===== config.mk =====
export PLATFORM = asap7
export DESIGN_NAME = approx_mul_seq
export DESIGN_NICKNAME = d
export VERILOG_FILES = /design/src/rtl/approx_mul_pkg.sv /design/src/rtl/approx_pp_row.sv /design/src/rtl/approx_mul_seq.sv
export SDC_FILE = /design/constraint.sdc
export NUM_CORES = 1
export LEC_CHECK = 0
export ABC_AREA = 1
export BUFFER_PORTS_ARGS = -buffer_cell BUFx3_ASAP7_75t_R
export CORE_UTILIZATION = 55
export CORNER = BC
export CTS_CLUSTER_SIZE = 14
export DETAILED_ROUTE_END_ITERATION = 12
export GPL_ROUTABILITY_DRIVEN = 1
export MAX_ROUTING_LAYER = M5
export PLACE_DENSITY = 0.77
export SLEW_MARGIN = 30
export SYNTH_ARGS = -nofsm -noshare
export SYNTH_HDL_FRONTEND = slang
export SYNTH_SLANG_ARGS = --single-unit

===== constraint.sdc =====
# times in ps, capacitances in fF
create_clock -name clk -period 240 [get_ports clk]
set_input_delay 36 -clock clk [delete_from_list [all_inputs] [get_ports clk]]
set_output_delay 36 -clock clk [all_outputs]
set_load 1 [all_outputs]

===== src/rtl/approx_mul_pkg.sv =====
// Shared types and helpers for the sequential approximate multiplier.
// Optional feature macro: APPROX_COMP_EN (mean-error compensation constant).
package approx_mul_pkg;

  typedef enum logic [1:0] {
    IDLE,
    CALC,
    DONE
  } state_e;

  // Column mask over a 64-bit field: bits [trunc-1:0] are zero, bits
  // [width-1:trunc] are one, everything at or above width is zero.
  function automatic logic [63:0] trunc_mask(input int unsigned trunc,
                                             input int unsigned width);
    logic [63:0] m;
    m = '0;
    for (int unsigned i = 0; i < 64; i++) begin
      if (i >= trunc && i < width) m[i] = 1'b1;
    end
    return m;
  endfunction

  // Half of the weight of the dropped columns: 2^(trunc-1), or 0 when
  // nothing is truncated.
  function automatic logic [63:0] comp_const(input int unsigned trunc);
    if (trunc == 0) return '0;
    return 64'(1) << (trunc - 1);
  endfunction

endpackage


===== src/rtl/approx_pp_row.sv =====
// Combinational partial-product row: the shifted multiplicand gated by the
// current multiplier bit, with low columns cleared in approximate mode.
module approx_pp_row
  import approx_mul_pkg::*;
#(
  parameter int unsigned WIDTH = 8,
  parameter int unsigned TRUNC = 8
) (
  input  logic [2*WIDTH-1:0] acc_a_i,
  input  logic               sb0_i,
  input  logic               mode_i,
  output logic [2*WIDTH-1:0] row_o
);

  localparam int unsigned  PW        = 2 * WIDTH;
  localparam logic [63:0]  MASK_FULL = trunc_mask(TRUNC, PW);

  logic [PW-1:0] mask_c;
  assign mask_c = MASK_FULL[PW-1:0];

  // Select zero, the full row, or the truncated row.
  always_comb begin
    row_o = '0;
    if (sb0_i) begin
      row_o = mode_i ? (acc_a_i & mask_c) : acc_a_i;
    end
  end

endmodule


===== src/rtl/approx_mul_seq.sv =====
// Sequential shift-and-add unsigned multiplier with per-operation
// truncation of low product columns and early termination once the
// remaining multiplier bits are zero. Valid/ready on both sides.
// Optional feature macro: APPROX_COMP_EN adds 2^(TRUNC-1) to approximate
// results with a nonzero multiplier.
module approx_mul_seq
  import approx_mul_pkg::*;
#(
  parameter int unsigned WIDTH = 8,
  parameter int unsigned TRUNC = 8
) (
  input  logic               clk,
  input  logic               rst_n,
  input  logic               in_valid,
  output logic               in_ready,
  input  logic [WIDTH-1:0]   a,
  input  logic [WIDTH-1:0]   b,
  input  logic               approx_en,
  output logic               out_valid,
  input  logic               out_ready,
  output logic [2*WIDTH-1:0] result
);

  localparam int unsigned PW = 2 * WIDTH;
  localparam int unsigned CW = $clog2(WIDTH);

  state_e         state_q;
  logic [PW-1:0]  acc_a_q;
  logic [WIDTH-1:0] sb_q;
  logic [WIDTH-1:0] sb_d;
  logic           mode_q;
  logic [PW-1:0]  acc_q;
  logic [PW-1:0]  acc_d;
  logic [CW-1:0]  cnt_q;
  logic [PW-1:0]  result_q;
  logic           in_ready_q;
  logic           out_valid_q;
  logic [PW-1:0]  row_c;
  logic           last_c;

`ifdef APPROX_COMP_EN
  localparam logic [63:0] COMP_FULL = comp_const(TRUNC);
  logic          nz_q;
  logic [PW-1:0] comp_c;
  assign comp_c = COMP_FULL[PW-1:0];
`endif

  approx_pp_row #(
    .WIDTH (WIDTH),
    .TRUNC (TRUNC)
  ) u_row (
    .acc_a_i (acc_a_q),
    .sb0_i   (sb_q[0]),
    .mode_i  (mode_q),
    .row_o   (row_c)
  );

  // Next accumulator, next multiplier shift and the last-row decision.
  always_comb begin
    sb_d   = sb_q >> 1;
    last_c = (sb_d == '0) || (cnt_q == CW'(WIDTH - 1));
    acc_d  = acc_q + row_c;
`ifdef APPROX_COMP_EN
    // Compensation is folded into the final CALC cycle so it costs no
    // extra latency.
    if (last_c && mode_q && nz_q) acc_d = acc_d + comp_c;
`endif
  end

  // Control FSM with datapath registers and registered handshake outputs.
  always_ff @(posedge clk) begin
    if (!rst_n) begin
      state_q     <= IDLE;
      in_ready_q  <= 1'b1;
      out_valid_q <= 1'b0;
      result_q    <= '0;
      acc_q       <= '0;
      acc_a_q     <= '0;
      sb_q        <= '0;
      mode_q      <= 1'b0;
      cnt_q       <= '0;
`ifdef APPROX_COMP_EN
      nz_q        <= 1'b0;
`endif
    end else begin
      case (state_q)
        IDLE: begin
          if (in_valid) begin
            acc_a_q    <= PW'(a);
            sb_q       <= b;
            mode_q     <= approx_en;
`ifdef APPROX_COMP_EN
            nz_q       <= (b != '0);
`endif
            acc_q      <= '0;
            cnt_q      <= '0;
            in_ready_q <= 1'b0;
            state_q    <= CALC;
          end
        end
        CALC: begin
          if (last_c) begin
            result_q    <= acc_d;
            out_valid_q <= 1'b1;
            state_q     <= DONE;
          end else begin
            acc_q   <= acc_d;
            acc_a_q <= acc_a_q << 1;
            sb_q    <= sb_d;
            cnt_q   <= cnt_q + CW'(1);
          end
        end
        DONE: begin
          if (out_ready) begin
            out_valid_q <= 1'b0;
            in_ready_q  <= 1'b1;
            state_q     <= IDLE;
          end
        end
        default: state_q <= IDLE;
      endcase
    end
  end

  assign in_ready  = in_ready_q;
  assign out_valid = out_valid_q;
  assign result    = result_q;

endmodule


==> results of run 1 <==
## metal layers
| layer | global-route usage [%] | part of all wire (%) | vias to the layer above |
|---|---|---|---|
| M7 | - | 0 | - |
| M6 | - | 0 | 0 |
| M5 | 2.71 | 2.9 | 0 |
| M4 | 2.04 | 7.1 | 43 |
| M3 | 20.9 | 52 | 202 |
| M2 | 20.5 | 37 | 2405 |
| M1 | - | - | 1900 |
## worst min path at each step
stage               startpoint        to
finish               approx_en    mode_q
global route         approx_en    mode_q
CTS                  approx_en    mode_q
detailed placement    in_ready  in_ready
global placement      in_ready  in_ready
floorplan             in_ready  in_ready
## cells in the mapped netlist (all sizes together)
cell | n | share of area, %
OAI21 | 23 | 4.2
NOR2 | 58 | 8.2
XOR2 | 16 | 4.1
AOI21 | 57 | 10
NOR3 | 9 | 2.7
XNOR2 | 1 | 0.25
MAJ | 4 | 0.82
OR4 | 3 | 0.50
NAND2 | 63 | 8.9
NAND3 | 4 | 1.0
AOI22 | 3 | 0.69
AOI211 | 6 | 1.6
AO22 | 1 | 0.21
DFFHQN | 64 | 29
OA211 | 1 | 0.18
FA | 1 | 0.32
BUF | 22 | 3.0
OA21 | 37 | 5.9
AO21 | 41 | 5.6
INV | 97 | 6.8
AND3 | 19 | 2.6
AND2 | 18 | 2.6
## flip-flops by register name, indices dropped and copies added, names as in the netlist
register and cells:
mode_q 1, acc_q 16, in_ready 1, result 16
state_q 2, out_valid 1, cnt_q 3, acc_a_q 16
sb_q 8
## stage by stage
stage	hold WS, ps	power (mW)
after global routing	1.21	1.27
after detailed placement	35.3	0.872
final	3.91	1.23
after global placement	34.8	0.868
after floorplan	34.1	0.803
after CTS	2.96	1.23
## power by group through the flow
stage               logic, mW  clock network [mW]  registers, mW
global placement        0.349                   0          0.519
detailed placement      0.353                   0          0.519
global route            0.381               0.376          0.508
finish                  0.366               0.362          0.505
floorplan               0.289                   0          0.514
CTS                     0.355               0.365          0.505
## cell families (layout without fill, tap and decap cells)
family / Yosys count / after routing / share of synthesized area (%)
buf+inv: 119 / 202 / 9.86
xor+xnor: 17 / 17 / 4.32
compound gates: 169 / 169 / 28.9
flops: 64 / 64 / 29.3
fa+ha+maj: 5 / 5 / 1.14
simple gates: 174 / 174 / 26.5
## final cells by class
type,instances,area share [%]
timing repair buffer,89,11.0
sequential,64,25.0
multi-input combinational,365,52.4
clock inverter,2,0.253
clock buffer,14,2.53
tap,78,3.04
inverter,97,5.83
## what timing repair did
action / 4_1_cts / 5_1_grt
endpoints found under the hold margin: 0 / 0
pin swaps: 1 / 19
endpoints found under the setup margin: 3 / 12
gates resized for setup: 2 / 6
setup buffers: 0 / 7
## worst max-delay path: cells and delay by family (launching register included)
family | cells | cell delay [ps]
AND/OR/NAND/NOR | 6 | 80
AO/OA/AOI/OAI | 3 | 33
buffers and inverters | 3 | 45
adder cells (fa/ha/maj) | 1 | 19
flip-flops | 1 | 47
==> metrics.txt, run 1 <==
outcome=complete, no violations; fin crit share=99.6%; M2 Wirelength=between 400 and 500 um; Clock Latency Late Sink=47 ps; Int Power=around 0.83 mW; max-cap violations=0; global placement routability congestion=0.659; # port buffers=38; M3 Routed Length=640 um; post-route insts no fill=between 700 and 800; DR WL/cell=1.72 um; syn_area_per_cell=0.116 um2; WHS Path Cells=2; first-pass GRT wire length=2.02 mm; nets=648; Highest Clock Rate=around 4.2 GHz; Sink Count=64; GRT overflow=0; Static Leak=49.7 nW; TritonCTS clock tree=built; root buffer cell=BUFx4; area of the core=around 110 um2; min cycle time layout=239 ps; Area growth syn-to-layout=17.4%; maximum clock path buffer count=2; number of inserted diodes=0; Die Y=12.8 um; worst setup path end=acc_q[12]; Post-Syn Area=63.8 um2; CTS buffer count=9; Comb power frac=29.6%; max-slew violations=0; pwr/cell area=16500 nW/um2; Yosys warning count=1; share of layout cells above drive strength 1=31.9%; CP Cell Sequence=INVx2 -> NAND2x2 -> NOR2x2 -> NAND2x2 -> FAx1 -> INVx1 -> NOR3x1 -> BUFx3 -> AOI21x1 -> NOR3x1 -> NOR3x1 -> OAI21x1 -> AOI21x1; slew at the pin closest to its max-slew limit=approximately 80 ps; Worst R2R Start=sb_q[0]; Hold Fails Final Rpt=0; Seq pwr share=41.0%; CTS H-Tree Depth=3; starting density of the core=56.6%; most common cell after layout, fill and taps aside=INVx1; synth unique cells=34; Max FO, Critical Path=3; drt first pass iters=3; Psw=around 0.4 mW; CTS clk-pin slew, worst paths=16 ps; startpoint types=register; DR vias=4550; register area=approximately 19 um2; finished layout cell area=74.8 um2; final worst slack=1.00 ps; hold-fix buffers at CTS=0; post-place instance area=a little over 70 um2; vias per std cell=approximately 6.4; worst hold-check path type=in2reg; skew final=~3.5 ps; Syn Nets=570; CP arrival=274 ps; largest net degree at the start of global routing=38; Sw Share=32.4%; Final Util=66.5%; RSZ-0062 raised after global routing=yes; Post-DRT Antenna Nets=0; FF-to-FF setup slack=around 1 ps; crit path capture type=register; Register-to-Register Path Depth=13; Total Wirelength=roughly 1.2 mm; # setup viols final=0; max_slew headroom=between 70% and 80%; WP data required=275 ps; placed cell count=roughly 690; M4 wire length=about 87 um; Place WS=-6.30 ps; sequential-to-total area share from yosys stat=29.3%; hpwl dp=around 1000 um; FF-to-FF End=acc_q[12]; setup TNS=0 ps; most frequent cells in the layout=92 x INVx1, 82 x BUFx3, 63 x DFFHQNx1; Setup crit start=sb_q[0]; Post-Synthesis Cells=roughly 550; overall routing resource usage=12.4%; number of fill cells=583; CP max stage cell=DFFHQNx1; I/O pins=39; DR DRC count=0; full die area=163 um2; Starting DRT DRC Count=30; cell repeated most along the worst path=NOR3x1; worst vdd ir=approximately 0.0060 V; area occupied by multi-input gates=39.2 um2; Yosys reg bits=64; DIE WIDTH=about 13 um; WS Path Type=reg2reg; vias in the first global route=4508; CP peak stage delay=47 ps; Clock Power Share=29.4%; Rows=39
Power figures use the tool's default switching activity.
==> run 2: changes to the inputs <==
--- a/config.mk
+++ b/config.mk
@@ -7,6 +7,7 @@
 export LEC_CHECK = 0
 export ABC_AREA = 1
 export BUFFER_PORTS_ARGS = -buffer_cell BUFx3_ASAP7_75t_R
+export CORE_MARGIN = 2
 export CORE_UTILIZATION = 55
 export CORNER = BC
 export CTS_CLUSTER_SIZE = 14
==> run 2 against run 1 <==
The flow now finishes with violations (setup timing); fmax shrank 1.1%; register-to-register slack lost 3 ps; worst hold slack gained 0.080 ps; sequential share of layout area shrank 0.17 points; clock skew shrank 0.13 ps; combinational power grew 2%; largest power group unchanged; power grew 0.37%; sequential power is essentially flat.
==> metrics.txt, run 2 (synthesis gave the netlist of run 1 again) <==
outcome=finished, violations left; violated checks=setup timing; largest net degree at the start of global routing=37; CTS H-Tree Depth=3; area occupied by multi-input gates=39.1 um2; CP peak stage delay=51 ps; most frequent cells in the layout=92 x INVx1, 84 x BUFx3, 62 x DFFHQNx1; Total Wirelength=between 1 and 1.5 mm; TritonCTS clock tree=built; Die Y=14.8 um; # port buffers=38; CP arrival=between 200 and 300 ps; post-route insts no fill=around 720; number of inserted diodes=0; Sink Count=64; M2 Wirelength=~470 um; min cycle time layout=about 240 ps; share of layout cells above drive strength 1=32.3%; Highest Clock Rate=4.14 GHz; worst hold-check path type=in2reg; DR vias=about 4600; global placement routability congestion=0.678; Final Util=67.0%; Rows=39; number of fill cells=614; DIE WIDTH=14.8 um; CTS buffer count=9; CP top delay family=simple AND/OR/NAND/NOR gates; vias per std cell=between 6 and 7; GRT overflow=0; M4 wire length=99 um; Hold Fails Final Rpt=0; WP data required=between 200 and 300 ps; startpoint types=register; # setup viols final=1; area of the core=between 100 and 150 um2; starting density of the core=between 50% and 60%; Setup crit start=sb_q[0]; Max FO, Critical Path=5; vias in the first global route=4529; hold path start=approx_en; pwr/cell area=approximately 16000 nW/um2; root buffer cell=BUFx4; Post-DRT Antenna Nets=0; slew at the pin closest to its max-slew limit=about 82 ps; drt first pass iters=3; final worst slack=-1.64 ps; CP max stage cell=DFFHQNx2; full die area=218 um2; most common cell after layout, fill and taps aside=INVx1; M3 Routed Length=665 um; skew final=3.35 ps; Area growth syn-to-layout=18.2%; overall routing resource usage=about a tenth; Starting DRT DRC Count=38; Worst R2R Start=sb_q[0]; RSZ-0062 raised after global routing=yes; placed cell count=688; DR DRC count=0; first-pass GRT wire length=2.08 mm; WS Path Type=reg2reg; Static Leak=50.7 nW; DR WL/cell=1.78 um; max-cap violations=0; CTS clk-pin slew, worst paths=17 ps; worst vdd ir=about 0.0067 V; nets=approximately 660; I/O pins=39; max-slew violations=0; maximum clock path buffer count=2; worst path bufs/invs=2; CP Cell Sequence=BUFx6f -> NOR2x2 -> NAND2x2 -> FAx1 -> INVx1 -> NOR3x1 -> NAND2x1 -> AOI21x1 -> XOR2x1 -> AO21x1 -> AND2x4; Clock Latency Late Sink=48 ps; hpwl dp=1.02 mm; fin crit share=101%; max_slew headroom=between 70% and 80%; crit path capture type=register; register area=18.7 um2
## run 2: cell types whose count changed in the layout (fill, tap and decap cells not counted), moves of 2 or more
| cell | before | now |
|---|---|---|
| BUFx3 | 82 | 84 |
| BUFx6f | 7 | 10 |
| INVx3 | 2 | 4 |
| INVx5 | 0 | 2 |
| NOR2x1 | 51 | 53 |
| NOR2x2 | 7 | 5 |
## run 2: through the flow
step                      worst slack (ps)  power [mW]  area [um2]  TNS, ps  hold WS (ps)
after floorplan                      -6.71       0.803        63.8    -12.3          34.1
after global placement              -0.317       0.878        72.1   -0.317          34.8
after detailed placement             -3.49       0.883        72.1    -3.49          35.7
after CTS                             1.72        1.23        74.5        0          3.15
after global routing                 -8.94        1.27        75.4    -72.4          1.07
final                                -1.64        1.24        75.4    -1.64          3.99
## run 2: repair_timing
| item | CTS | global route |
|---|---|---|
| pin swaps | 1 | 20 |
| endpoints found under the setup margin | 1 | 15 |
| endpoints found under the hold margin | 0 | 0 |
| setup buffers | 4 | 7 |
| gates cloned | 0 | 1 |
| resized for setup | 0 | 5 |
| hold buffers | 0 | 0 |
## run 2: final timing paths
kind              endpoint  slack, ps  cells past startpoint
setup / recovery  acc_q[6]         -2                     11
hold / removal      mode_q          4                      2
setup reg to reg  acc_q[6]         -2                     11
hold reg to reg   in_ready         35                      1
## run 2: layout make-up
type | instances | share of cell area [%]
Clock inverter | 5 | 0.561
Timing Repair Buffer | 96 | 11.9
Multi-Input combinational cell | 365 | 51.8
Clock buffer | 11 | 2.11
Sequential cell | 64 | 24.8
Inverter | 97 | 5.78
Tap cell | 78 | 3.02
## run 2: power breakdown
group          internal (mW)  switching, mW
sequential             0.468         0.0383
combinational          0.171          0.204
clock                  0.186          0.171
## run 2: metal layers
metal | GRT usage [%] | part of all wire (%)
M3 | 15.8 | 52
M2 | 15.4 | 37
M7 | - | 0
M6 | - | 0
M5 | 2.11 | 3.1
M4 | 2.36 | 7.8
